[config.mk]
export PLATFORM = asap7
export DESIGN_NAME = percept_cmd_decoder
export DESIGN_NICKNAME = d
export VERILOG_FILES = /design/src/rtl/percept_cmd_decoder.sv
export SDC_FILE = /design/constraint.sdc
export NUM_CORES = 1
export LEC_CHECK = 0
export BUFFER_PORTS_ARGS = -buffer_cell BUFx2_ASAP7_75t_R
export CELL_PAD_IN_SITES_DETAIL_PLACEMENT = 2
export CELL_PAD_IN_SITES_GLOBAL_PLACEMENT = 2
export CORE_MARGIN = 1
export CORE_UTILIZATION = 25
export CORNER = WC
export CTS_CLUSTER_DIAMETER = 40
export DETAILED_ROUTE_END_ITERATION = 10
export HOLD_SLACK_MARGIN = 15.0
export PLACE_DENSITY = 0.56
export SYNTH_ARGS = -nofsm -noshare
export SYNTH_HDL_FRONTEND = slang
export SYNTH_SLANG_ARGS = --single-unit
[constraint.sdc]
# times in ps, capacitances in fF
create_clock -name clk -period 500 [get_ports clk]
set_input_delay 75 -clock clk [delete_from_list [all_inputs] [get_ports clk]]
set_output_delay 75 -clock clk [all_outputs]
set_load 2 [all_outputs]
[src/rtl/percept_cmd_decoder.sv]
// Serial command decoder for a perceptron node: start bit, address, opcode, optional payload.
// Define PERCEPT_CMD_PARITY_EN to add an even-parity bit after the opcode (covers address and opcode).
module percept_cmd_decoder #(
    parameter int ADDR_W      = 9,
    parameter int OP_W        = 3,
    parameter int DATA_W      = 8,
    parameter int EXEC_CYCLES = 3
) (
    input  logic              clk,
    input  logic              Rst,
    input  logic [ADDR_W-1:0] address,
    input  logic              rx,
    output logic [OP_W-1:0]   opcode,
    output logic              op_valid,
    output logic [DATA_W-1:0] data,
    output logic              data_valid,
    output logic              busy,
    output logic              frame_err
);

    localparam int MAX_AO  = (ADDR_W > OP_W) ? ADDR_W : OP_W;
    localparam int MAX_DE  = (DATA_W > EXEC_CYCLES) ? DATA_W : EXEC_CYCLES;
    localparam int CNT_MAX = (MAX_AO > MAX_DE) ? MAX_AO : MAX_DE;
    localparam int CNT_W   = $clog2(CNT_MAX + 1);
`ifdef PERCEPT_CMD_PARITY_EN
    localparam int OSR_W   = OP_W;
`else
    localparam int OSR_W   = OP_W - 1;
`endif

    localparam logic [CNT_W-1:0] ADDR_LAST = CNT_W'(ADDR_W - 1);
    localparam logic [CNT_W-1:0] OP_LAST   = CNT_W'(OP_W - 1);
    localparam logic [CNT_W-1:0] DATA_LAST = CNT_W'(DATA_W - 1);
    localparam logic [CNT_W-1:0] EXEC_LAST = CNT_W'(EXEC_CYCLES - 1);

    localparam logic [OP_W-1:0] OP_LOAD     = OP_W'(3);
    localparam logic [OP_W-1:0] OP_LOAD_RES = OP_W'(4);
    localparam logic [OP_W-1:0] OP_NO_OP    = OP_W'(7);

    typedef enum logic [2:0] {
        S_IDLE,
        S_ADDR,
        S_OPC,
        S_PAR,
        S_DATA,
        S_SKIP,
        S_EXEC
    } state_t;

    state_t            r_state;
    logic [CNT_W-1:0]  r_cnt;
    logic [ADDR_W-1:0] r_addr;
    logic [OSR_W-1:0]  r_opc;
    logic [DATA_W-2:0] r_dsh;
    logic [OP_W-1:0]   r_opcode;
    logic              r_op_valid;
    logic [DATA_W-1:0] r_data;
    logic              r_data_valid;
    logic              r_frame_err;

    logic [OP_W-1:0]   w_opc_shift;
    logic [OP_W-1:0]   w_opc_full;
    logic [DATA_W-1:0] w_dsh_shift;
    logic              w_eval_now;
    logic              w_par_ok;
    logic              w_match;
    logic              w_payload;
    logic              w_noop;

    assign w_dsh_shift = {r_dsh, rx};

    // Without parity the frame is judged on the last opcode edge, so the final bit comes straight from rx.
`ifdef PERCEPT_CMD_PARITY_EN
    assign w_opc_shift = {r_opc[OP_W-2:0], rx};
    assign w_opc_full  = r_opc;
    assign w_eval_now  = (r_state == S_PAR);
    assign w_par_ok    = ~(^{r_addr, r_opc, rx});
`else
    assign w_opc_shift = {r_opc, rx};
    assign w_opc_full  = w_opc_shift;
    assign w_eval_now  = (r_state == S_OPC) && (r_cnt == OP_LAST);
    assign w_par_ok    = 1'b1;
`endif

    assign w_match   = (r_addr == address) || (&r_addr);
    assign w_payload = (w_opc_full == OP_LOAD) || (w_opc_full == OP_LOAD_RES);
    assign w_noop    = (w_opc_full == OP_NO_OP);

    always_ff @(posedge clk or posedge Rst) begin
        if (Rst) begin
            r_state      <= S_IDLE;
            r_cnt        <= '0;
            r_addr       <= '0;
            r_opc        <= '0;
            r_dsh        <= '0;
            r_opcode     <= OP_NO_OP;
            r_op_valid   <= 1'b0;
            r_data       <= '0;
            r_data_valid <= 1'b0;
            r_frame_err  <= 1'b0;
        end else begin
            r_op_valid   <= 1'b0;
            r_data_valid <= 1'b0;
            r_frame_err  <= 1'b0;

            case (r_state)
                S_IDLE: begin
                    if (!rx) begin
                        r_state <= S_ADDR;
                        r_cnt   <= '0;
                    end
                end
                S_ADDR: begin
                    r_addr <= {r_addr[ADDR_W-2:0], rx};
                    if (r_cnt == ADDR_LAST) begin
                        r_cnt   <= '0;
                        r_state <= S_OPC;
                    end else begin
                        r_cnt <= r_cnt + 1'b1;
                    end
                end
                S_OPC: begin
                    r_opc <= w_opc_shift[OSR_W-1:0];
                    // The frame-evaluation block below overrides this when there is no parity bit.
                    if (r_cnt == OP_LAST) begin
                        r_cnt   <= '0;
                        r_state <= S_PAR;
                    end else begin
                        r_cnt <= r_cnt + 1'b1;
                    end
                end
                S_PAR: begin
                    r_cnt <= '0;
                end
                S_DATA: begin
                    r_dsh <= w_dsh_shift[DATA_W-2:0];
                    if (r_cnt == DATA_LAST) begin
                        r_data       <= w_dsh_shift;
                        r_data_valid <= 1'b1;
                        r_cnt        <= '0;
                        r_state      <= S_EXEC;
                    end else begin
                        r_cnt <= r_cnt + 1'b1;
                    end
                end
                S_SKIP: begin
                    if (r_cnt == DATA_LAST) begin
                        r_cnt   <= '0;
                        r_state <= S_IDLE;
                    end else begin
                        r_cnt <= r_cnt + 1'b1;
                    end
                end
                S_EXEC: begin
                    if (r_cnt == EXEC_LAST) begin
                        r_cnt   <= '0;
                        r_state <= S_IDLE;
                    end else begin
                        r_cnt <= r_cnt + 1'b1;
                    end
                end
                default: begin
                    r_cnt   <= '0;
                    r_state <= S_IDLE;
                end
            endcase

            if (w_eval_now) begin
                r_cnt <= '0;
                if (w_match && w_par_ok) begin
                    r_opcode   <= w_opc_full;
                    r_op_valid <= 1'b1;
                    if (w_payload)
                        r_state <= S_DATA;
                    else if (w_noop)
                        r_state <= S_IDLE;
                    else
                        r_state <= S_EXEC;
                end else begin
                    r_frame_err <= ~w_par_ok;
                    // Other nodes' payload is consumed so its zeros never look like a start bit.
                    r_state     <= w_payload ? S_SKIP : S_IDLE;
                end
            end
        end
    end

    assign opcode     = r_opcode;
    assign op_valid   = r_op_valid;
    assign data       = r_data;
    assign data_valid = r_data_valid;
    assign busy       = (r_state != S_IDLE);
    assign frame_err  = r_frame_err;

endmodule

* Word-level counts from Yosys, hierarchy flattened
Index checks and enable logic that the tools add are counted.
** Word-level totals
- Bits of input ports :: 12
- Register bits after elaboration :: 38
- Output and inout bits :: 15
- Word-level logic and storage cells :: 63
** Operators by class
- Reduce and logical (&&, ||, !) cells :: 11
- Muxes and demuxes :: 22
- Add/sub/neg operators :: 1
- Equal/unequal tests :: 20
** Operators with widths (number)
- two-way mux 3 bit :: 11
- one-hot mux 3 bit (7 select lines) :: 1
- two-way mux 4 bit :: 5
- one-hot mux 4 bit (4 select lines) :: 1
- == test 3 bit, second input constant :: 5
- != test 3 bit, second input constant :: 5
- == test 3 x 2 -> 1 bit, second input constant :: 3
- == test 9 bit :: 1
- AND reduction 9 bit :: 1
- AND reduction 7 bit :: 1
- adder 4 x 1 -> 4 bit, second input constant :: 1
- == test 4 x 2 -> 1 bit, second input constant :: 1
- == test 4 x 3 -> 1 bit, second input constant :: 1
- == test 4 bit, second input constant :: 1
- two-way mux 1 bit :: 4
- AND reduction 2 bit :: 2
- OR reduction 2 bit :: 2
- == test 3 x 1 -> 1 bit, second input constant :: 1
- zero test 3 bit :: 1
- != test 3 x 2 -> 1 bit, second input constant :: 1
- nonzero test 3 bit :: 1
- logical OR 1 bit :: 2
- != test 2 bit, second input constant :: 1
- logical AND 1 bit :: 1

* Longest topological paths before layout
Gate-level depths: netlist of run 1.
- Word-level depth :: 5
- Gate-level depth with buffers :: 8
- Gate-level depth less buffers :: 5

* Worst setup path before layout of run 1
No wires, ideal clock.
- Path type :: reg2reg
- Start :: register r_state[2]
- End :: register r_data[0] (netlist: data[0])
- Clock period less this slack :: 430.5 ps
- Stages on the path, launching flop included :: 7
- Setup slack :: 69.5 ps
- Arrival time :: 396.3 ps
- Path buffers :: 2
- Required time :: 465.9 ps
- Library setup time :: 34.1 ps
- Cells stage by stage :: DFFASRHQNx1 -> INVx1 -> AND3x1 -> AND3x1 -> BUFx3 -> BUFx3 -> OA21x2
** On the way
- Cells in the longest elaborated chain, start to end :: 2
** Ends and longest elaborated chain
- start: declaration :: RTL line 50 : state_t r_state;
- start signal: assignment :: RTL line 182 : r_state <= w_payload ? S_SKIP : S_IDLE;
- == test 3 bit :: RTL line 106 : case (r_state)
- AND reduction 2 bit (no source line)
- end signal: assignment :: RTL line 138 : r_data <= w_dsh_shift;
- end: declaration :: RTL line 57 : logic [DATA_W-1:0] r_data;
Every way passes these cells.
A chain may end at the register's enable or synchronous reset.

* Worst setup path after layout of run 1
- Start :: register r_state[2]
- End :: register r_state[2]
** On the way
- Cells in the longest elaborated chain, start to end :: 4
- Elaborated cells between the ends (all ways) :: 18
- Classes of those cells :: eq/ne: 13; mux: 2; reduce/logical: 3
** Ends and longest elaborated chain
- == test 3 x 2 -> 1 bit :: RTL line 81, 106
- logical AND 1 bit :: RTL line 81 : assign w_eval_now = (r_state == S_OPC) && (r_cnt == OP_LAST);
- != test 3 bit (no source line) (tied with other cells)
- AND reduction 7 bit (no source line)
Several ways; a longest one is shown, not always the timed one.

==> results of run 1 <==
worst max-delay path: stages (launching register included):
cell,delay [ps]
DFFASRHQNx1,135
NAND2x2,28
OR5x1,99
OR5x1,75
NAND3x1,35
OA31x2,45
metal layers:
layer,global-route usage,up-vias
M5,0.0186,0
M4,0.0111,20
M7,0,-
M2,0.107,1161
M6,0,0
M1,-,795
M3,0.0850,49
power by group through the flow:
stage	registers, mW	logic, mW	clock network, mW
2_1_floorplan	0.134	0.155	0
3_3_place_gp	0.139	0.182	0
3_5_place_dp	0.139	0.182	0
4_1_cts	0.137	0.183	0.0533
5_1_grt	0.140	0.192	0.0558
6_report	0.137	0.180	0.0514
cell usage after synthesis:
cell type | count | share of area
AND2x2 | 20 | 0.057
AND3x1 | 5 | 0.014
AND4x1 | 2 | 0.0066
AND4x2 | 1 | 0.0038
AO21x1 | 8 | 0.023
AO22x1 | 1 | 0.0042
AO32x1 | 3 | 0.011
AOI21x1 | 15 | 0.057
AOI22x1 | 1 | 0.0047
BUFx2 | 7 | 0.016
BUFx3 | 2 | 0.0057
BUFx6f | 2 | 0.0094
DFFASRHQNx1 | 38 | 0.47
INVx1 | 24 | 0.034
NAND2x1 | 15 | 0.042
NAND2x2 | 1 | 0.0047
NAND3x1 | 1 | 0.0052
NOR2x1 | 4 | 0.011
NOR2x2 | 1 | 0.0047
OA211x2 | 3 | 0.011
OA21x2 | 15 | 0.049
OA22x2 | 1 | 0.0047
OA31x2 | 3 | 0.021
OAI21x1 | 1 | 0.0038
OR2x4 | 1 | 0.0038
OR3x1 | 16 | 0.045
OR4x1 | 4 | 0.013
OR5x1 | 2 | 0.0075
TIEHIx1 | 1 | 0.0014
TIELOx1 | 1 | 0.0014
XNOR2x2 | 9 | 0.047
XOR2x2 | 2 | 0.010
cell type report:
class                      instances  area [µm²]  area share
clock buffer                       7       0.919      0.0246
clock inverter                     1      0.0729     0.00195
inverter                          24        1.06      0.0284
multi-input combinational        135        14.4       0.385
sequential                        38        14.4       0.385
tap                               80        2.33      0.0624
tie                               39        1.71      0.0456
timing repair buffer              34        2.49      0.0666
layout by cell type (no fill, tap or decap), types with 3 or more instances in the layout:
master       instances
NAND2x1             15
AND3x1               5
AND2x2              20
NOR2x1               4
OA21x2              15
AOI21x1             15
TIEHIx1             38
OR4x1                4
INVx1               23
OR3x1               16
BUFx4                5
AO32x1               3
OA211x2              3
OA31x2               3
BUFx2               33
XNOR2x2              9
AO21x1               8
DFFASRHQNx1         38
metrics by stage:
step	utilization	hold WS, ps
3_3_place_gp	0.305	90.6
4_1_cts	0.313	29.4
6_report	0.313	29.5
5_1_grt	0.313	28.7
3_5_place_dp	0.305	91.4
2_1_floorplan	-	84.2
sequential cells by signal (all words and copies together), names as in the netlist:
signal / flops
data: 8
data_valid: 1
op_valid: 1
opcode: 3
r_addr: 9
r_cnt: 4
r_dsh: 7
r_opc: 2
r_state: 3
kinds of logic (layout without fill, tap and decap cells):
logic type                after synthesis  count (layout)  share of synthesized area
DFF                                    38              38                      0.466
AOI/OAI and AO/OA                      51              51                      0.190
and+or+nand+nor                        73              73                      0.219
xor gates and xnor gates               11              11                     0.0570
other                                   2              39                    0.00283
buffers and inverters                  35              66                     0.0655
final timing paths:
kind / from / endpoint / cells past startpoint
min: Rst / data_valid / 2
min in group clk: rx / r_dsh[0] / 2
max in group asynchronous: Rst / data[3] / 3
max: r_state[2] / r_state[2] / 5
min reg2reg: r_dsh[6] / r_dsh[6] / 1
max reg2reg: r_state[2] / r_state[2] / 5
==> flow_summary.ini, run 1 <==
[worst_setup_path]
reg2reg_slack_ps = 56
start_kind = flip-flop
critPathKind = reg -> reg
required_ps = 556
path_max_fanout = 8
critPathCaptureType = flip-flop
arrival_ps = 500

[global_routing]
grt_pass1_wl_um = 1010
grt.total_usage = 0.0452
grt_pass1_vias = 2036
gr-total-overflow = 0
grt_max_degree = 25

[final_layout]
n_antenna_cell = 0
syn_to_final_growth_pct = 20.9
final_cells = 358
post-route-cell-area_um2 = 37.4
fillers = 677
nets = 289
drive_gt1_frac = 0.360

[routing]
wl_per_cell_um = 1.71
route.m4.wl_um = 20
num_vias = 2025
drt_iter0_drc = 73
drt-m2-wl_um = 286
vias_per_cell = 5.66
remaining_drc_errors = 0
top_layer = M5
dr_wl_m3_um = 282
wl_um = 613
antenna_left = 0
dr.pass1.iters = 3

[clock_tree]
clkSinkCount = 38
clk_latency_ps = 81
cts_resized = 0
cts_tree = done
path_clk_slew_ps = 36
hold_buffers = 0
cts_buffers = 5
h-tree-depth = 2
cts_buffer_depth = 2
cts-root-buf = BUFx4
cts_setup_buffers = 0

[timing]
setup_viol = 0
slew_violations = 0
finalCritPeriodShare = 0.887
setup_slack_ps = 56.4
tightest_slew_ps = 171
skew_ps = 5.36
fmax_mhz = 2250
period_minus_slack_ps = 444
hold_violations = 0
rsz0062_at_grt = no
slew-limit-headroom = 0.467
fin_setup_tns_ps = 0

[floorplan]
ios = 27
die_area_um2 = 172
start_util = 0.259
rows = 40
die_h_um = 13.1
core-area_um2 = 120
die_x_um = 13.1

[status]
outcome = completed

[power]
power.net_switching_mw = 0.139
switching_share = 0.377
power_mw = 0.368
internal-power_mw = 0.229
seqPwrFrac = 0.372
p_per_area_nw_per_um2 = 9840
clockPowerShare = 0.140
p_leak_nw = 343
peakVddDrop_mv = 2.87
comb_power_share = 0.489

[logic_synthesis]
synth_cell_types = 32
postSynthAreaPerCell_um2 = 0.147
ys_ff_latch = 38
netlist_area_um2 = 30.9
synthCells = 210
ys_seq_area_frac = 0.466
synth.yosys.warnings = 1

[placed_design]
place_area_um2 = 36.4
post-dp-hpwl_um = 475
post-place-cells = 350
finalWeightedCongestion = 0.514
pre_cts_ws_ps = 57.9
io_buffers = 25

[hold_path]
hp-class = in -> async

[run]
maxCapViolCount = 0
(Power assumes the default switching activity.)
==> run 2: changes to the inputs <==
--- a/config.mk
+++ b/config.mk
@@ -5,7 +5,8 @@
 export SDC_FILE = /design/constraint.sdc
 export NUM_CORES = 1
 export LEC_CHECK = 0
-export BUFFER_PORTS_ARGS = -buffer_cell BUFx2_ASAP7_75t_R
+export ABC_CLOCK_PERIOD_IN_PS = 500
+export CAP_MARGIN = 20
 export CELL_PAD_IN_SITES_DETAIL_PLACEMENT = 2
 export CELL_PAD_IN_SITES_GLOBAL_PLACEMENT = 2
 export CORE_MARGIN = 1
@@ -13,8 +14,9 @@
 export CORNER = WC
 export CTS_CLUSTER_DIAMETER = 40
 export DETAILED_ROUTE_END_ITERATION = 10
+export DONT_BUFFER_PORTS = 1
 export HOLD_SLACK_MARGIN = 15.0
-export PLACE_DENSITY = 0.56
+export PLACE_DENSITY = 0.53
 export SYNTH_ARGS = -nofsm -noshare
 export SYNTH_HDL_FRONTEND = slang
 export SYNTH_SLANG_ARGS = --single-unit
==> run 2 against run 1 <==
  * Die area stayed put
  * Routed wire length rose by 2.1%
  * First-iteration DRC count fell by 81%
  * Global-route usage rose by 0.11 points
  * Via count is 3.5% lower
  * Maximum frequency increased by 3.8%
  * Power fell by 3.4%
==> flow_summary.ini, run 2 (synthesis results as in run 1) <==
[status]
outcome = completed

[routing]
drt-m2-wl_um = 272
dr_wl_m3_um = 298
wl_um = 626
wl_per_cell_um = 1.87
remaining_drc_errors = 0
drt_iter0_drc = 14
route.m4.wl_um = 30
top_layer = M5
vias_per_cell = 5.85
num_vias = 1955
antenna_left = 0
dr.pass1.iters = 3

[timing]
setup_viol = 0
slew_violations = 0
finalCritPeriodShare = 0.855
period_minus_slack_ps = 427
rsz0062_at_grt = no
slew-limit-headroom = 0.418
setup_slack_ps = 72.7
fin_setup_tns_ps = 0
tightest_slew_ps = 186
fmax_mhz = 2340
hold_violations = 0
skew_ps = 5.58

[run]
maxCapViolCount = 0

[worst_setup_path]
reg2reg_slack_ps = 73
critPathKind = reg -> reg
ff2ff_path_depth = 5
start_kind = flip-flop
path_max_fanout = 4
rr_startpoint = r_addr[5]
critPathCaptureType = flip-flop
arrival_ps = 483
required_ps = 555
r2r_end = r_state[2]

[clock_tree]
cts_buffer_depth = 2
cts_buffers = 5
cts_setup_buffers = 0
path_clk_slew_ps = 36
hold_buffers = 2
cts_resized = 0
h-tree-depth = 2
clk_latency_ps = 81
cts-root-buf = BUFx4
cts_tree = done
clkSinkCount = 38

[hold_path]
hold_end = r_cnt[3]
hp-class = in -> reg
min_from = rx
hold_depth = 2

[final_layout]
largest_reg_flops = 9
syn_to_final_growth_pct = 15.3
nets = 266
mostFrequentLayoutCells = DFFASRHQNx1, TIEHIx1, INVx1, AND2x2, OR3x1
final_core_util = 0.298
largest-register = r_addr
n_antenna_cell = 0
drive_gt1_frac = 0.299

[placed_design]
post-dp-hpwl_um = 469
finalWeightedCongestion = 0.521
pre_cts_ws_ps = 70.7
io_buffers = 0

[power]
clockPowerShare = 0.144
internal-power_mw = 0.220
seqPwrFrac = 0.385
power_mw = 0.356
switching_share = 0.381
p_per_area_nw_per_um2 = 9970
power.net_switching_mw = 0.136
peakVddDrop_mv = 2.47
comb_power_share = 0.471
p_leak_nw = 311

[global_routing]
gr-total-overflow = 0
grt_max_degree = 27
grt_pass1_wl_um = 1020
grt.total_usage = 0.0462
grt_pass1_vias = 1972

[floorplan]
core-area_um2 = 120
rows = 40
start_util = 0.259
die_h_um = 13.1
die_x_um = 13.1
die_area_um2 = 172
ios = 27
run 2: power groups by stage:
stage                     Clock [mW]  Combinational, mW  Sequential, mW
after detailed placement           0              0.170           0.140
after global placement             0              0.170           0.140
after global routing          0.0551              0.178           0.140
after CTS                     0.0525              0.170           0.138
after floorplan                    0              0.155           0.134
final                         0.0511              0.168           0.137
run 2: layout make-up:
cell class | instances | area, µm²
well taps | 80 | 2.33
repair buffers | 11 | 0.816
inverters | 24 | 1.06
tie cells | 39 | 1.71
fillers | 653 | 83.9
multi-input cells | 135 | 14.4
clock buffers | 7 | 0.919
flip-flops and latches | 38 | 14.4
run 2: routing by layer:
metal | vias up | track usage
M1 | 748 | -
M2 | 1148 | 0.103
M3 | 42 | 0.0890
M4 | 17 | 0.0174
M5 | 0 | 0.0168
M6 | 0 | 0
M7 | - | 0
run 2: worst max path at each step:
stage	endpoint	slack [ps]	from
final	r_state[2]	73	r_addr[5]
after global routing	r_state[2]	60	r_state[2]
after CTS	r_state[2]	68	r_addr[5]
after detailed placement	r_state[2]	71	r_addr[1]
after global placement	r_state[1]	73	r_state[1]
after floorplan	data[0]	70	r_state[2]
run 2: worst max-delay path: stages (launching register included):
cell and delay, ps:
DFFASRHQNx1 111, XNOR2x2 65, OR4x1 70, OR5x1 80, NAND3x1 32, OA31x2 44
run 2: stage by stage:
step,cells,hold WS [ps],cell area (µm²)
floorplan,247,84.2,32.6
global placement,325,88.0,34.6
detailed placement,325,88.5,34.6
CTS,334,19.4,35.7
global route,334,18.4,35.7
finish,334,21.2,35.7
==> run 3: changes to the inputs <==
--- a/config.mk
+++ b/config.mk
@@ -5,6 +5,7 @@
 export SDC_FILE = /design/constraint.sdc
 export NUM_CORES = 1
 export LEC_CHECK = 0
+export ABC_AREA = 1
 export ABC_CLOCK_PERIOD_IN_PS = 500
 export CAP_MARGIN = 20
 export CELL_PAD_IN_SITES_DETAIL_PLACEMENT = 2
@@ -15,8 +16,9 @@
 export CTS_CLUSTER_DIAMETER = 40
 export DETAILED_ROUTE_END_ITERATION = 10
 export DONT_BUFFER_PORTS = 1
+export GPL_TIMING_DRIVEN = 0
 export HOLD_SLACK_MARGIN = 15.0
-export PLACE_DENSITY = 0.53
+export PLACE_DENSITY = 0.54
 export SYNTH_ARGS = -nofsm -noshare
 export SYNTH_HDL_FRONTEND = slang
 export SYNTH_SLANG_ARGS = --single-unit
==> run 3 against run 2 <==
  * Combinational power about the same
  * Routed wire length decreased by 5.4%
  * Die area increased by 3.1%
  * Core utilization increased by 0.21 points
  * Power decreased by 7.8%
  * Sequential share of layout area decreased by 2.0 points
  * Design area increased by 5.2%
  * Clock power decreased by 16%
  * First-iteration DRC count increased by 86%
  * Global-route usage decreased by 0.14 points
==> flow_summary.ini, run 3 <==
[final_layout]
largest_reg_flops = 9
final_core_util = 0.300
nets = 291
mostFrequentLayoutCells = DFFASRHQNx1, TIEHIx1, NOR2x1, INVx1, AO21x1
n_antenna_cell = 0
syn_to_final_growth_pct = 17.1
ff_latch_area_um2 = 14.4
largest-register = r_addr
multi_input_area_um2 = 14.8
fillers = 701
drive_gt1_frac = 0.211

[logic_synthesis]
postSynthAreaPerCell_um2 = 0.139
ys_ff_latch = 38
synthFlopType = DFFASRHQNx1
synth_cell_types = 32
synthArstFlopShare = 1.00
yosysTopAreaCell = DFFASRHQNx1
netlist_area_um2 = 32.1
ys_seq_area_frac = 0.449
synth_most_common_cell = DFFASRHQNx1
yosysTopAreaCellShare = 0.449
synth.yosys.warnings = 1
synthCells = 230
synth_top_cells_by_count = DFFASRHQNx1, NOR2x1, INVx1
synth_top_cells_by_area = DFFASRHQNx1, NOR2x1, AO21x1

[clock_tree]
hold_buffers = 3
cts_tree = done
cts_buffers = 5
cts-root-buf = BUFx4
h-tree-depth = 2
cts_setup_buffers = 0
cts_resized = 0
clk_latency_ps = 83
clkSinkCount = 38
path_clk_slew_ps = 38
cts_buffer_depth = 2

[placed_design]
post-dp-hpwl_um = 461
io_buffers = 0
finalWeightedCongestion = 0.535

[worst_setup_path]
worstSetupStartpoint = r_state[0]
slowest_delay_ps = 138
start_kind = flip-flop
arrival_ps = 471
reg2reg_slack_ps = 83
critPathKind = reg -> reg
ff2ff_path_depth = 8
rr_startpoint = r_state[0]
crit_slowest_cell = DFFASRHQNx1
cp_top_family = simple AND/OR/NAND/NOR gates
cp.depth = 8
r2r_end = r_state[2]
cp_num_buf_inv = 2
path_max_fanout = 7
crit_chain = INVx2 -> NOR2x1 -> INVx2 -> NOR2x1 -> NOR3x2 -> NAND2x2 -> AND2x2 -> AOI21x1
critPathCaptureType = flip-flop
required_ps = 554

[routing]
drt-m2-wl_um = 254
dr.pass1.iters = 3
route.m4.wl_um = 17
antenna_left = 0
vias_per_cell = 5.33
drt_iter0_drc = 26
dr_wl_m3_um = 298
wl_per_cell_um = 1.64
wl_um = 592
num_vias = 1931
remaining_drc_errors = 0

[timing]
finalCritPeriodShare = 0.834
period_minus_slack_ps = 417
fin_setup_tns_ps = 0
setup_viol = 0
tightest_slew_ps = 124
slew-limit-headroom = 0.612
finalHoldWorstSlack_ps = 28.6
skew_ps = 5.71
hold_violations = 0
slew_violations = 0
rsz0062_at_grt = no
fmax_mhz = 2400

[power]
power_mw = 0.328
peakVddDrop_mv = 2.04
seqPwrFrac = 0.356
clockPowerShare = 0.131
power.net_switching_mw = 0.146
comb_power_share = 0.513
internal-power_mw = 0.182
p_per_area_nw_per_um2 = 8740
p_leak_nw = 338
switching_share = 0.445

[global_routing]
gr-total-overflow = 0
grt_pass1_vias = 2038
grt_max_degree = 20
grt_pass1_wl_um = 1000
grt.total_usage = 0.0448

[floorplan]
start_util = 0.257
die_x_um = 13.3
core-area_um2 = 125
ios = 27
die_area_um2 = 178
die_h_um = 13.3
rows = 41

[run]
maxCapViolCount = 0

[hold_path]
hp-class = in -> async

[status]
outcome = completed
-- run 3: worst min-delay path, stage by stage --
cell and delay, ps:
BUFx2 24, INVx2 19, BUFx10 40
-- run 3: cell families (layout without fill, tap and decap cells) --
group           after synthesis  after routing  share of synthesized area
other cells                   2             39                    0.00273
buf+inv                      51             64                     0.0850
flops                        38             38                      0.449
xor+xnor                      9              9                     0.0455
simple gates                 78             78                      0.256
compound gates               52             52                      0.161
-- run 3: how the worst max path moves through the flow --
stage,endpoint,slack (ps)
2_1_floorplan,opcode[1],114
3_3_place_gp,r_state[2],85
3_5_place_dp,opcode[1],81
4_1_cts,opcode[1],74
5_1_grt,opcode[1],59
6_report,r_state[2],83
-- run 3: metal layers --
layer	vias up	share of wire	track usage
M7	-	0	0
M6	0	0	0
M5	0	0.037	0.0146
M4	25	0.029	0.0132
M3	43	0.50	0.0923
M2	1101	0.43	0.0989
M1	762	-	-
-- run 3: cell type report --
| cell class | count | share of cell area |
|---|---|---|
| Inverter | 45 | 0.0575 |
| Clock inverter | 3 | 0.00660 |
| Sequential cell | 38 | 0.384 |
| Buffer | 6 | 0.0155 |
| Tap cell | 82 | 0.0637 |
| Clock buffer | 5 | 0.0136 |
| Multi-Input combinational cell | 139 | 0.395 |
| Timing Repair Buffer | 5 | 0.0183 |
| Tie cell | 39 | 0.0455 |
-- run 3: stage by stage --
stage | setup WS, ps | area (µm²) | std cells
3_5_place_dp | 80.8 | 36.6 | 351
4_1_cts | 74.3 | 37.5 | 362
3_3_place_gp | 85.1 | 36.1 | 349
6_report | 83.0 | 37.5 | 362
5_1_grt | 59.2 | 37.5 | 362
2_1_floorplan | 114 | 33.7 | 267
-- run 3: power by group through the flow --
stage	sequential (mW)	clock, mW	combinational (mW)
finish	0.117	0.0428	0.168
floorplan	0.115	0	0.154
global route	0.120	0.0471	0.180
detailed placement	0.119	0	0.170
global placement	0.119	0	0.168
CTS	0.118	0.0450	0.171
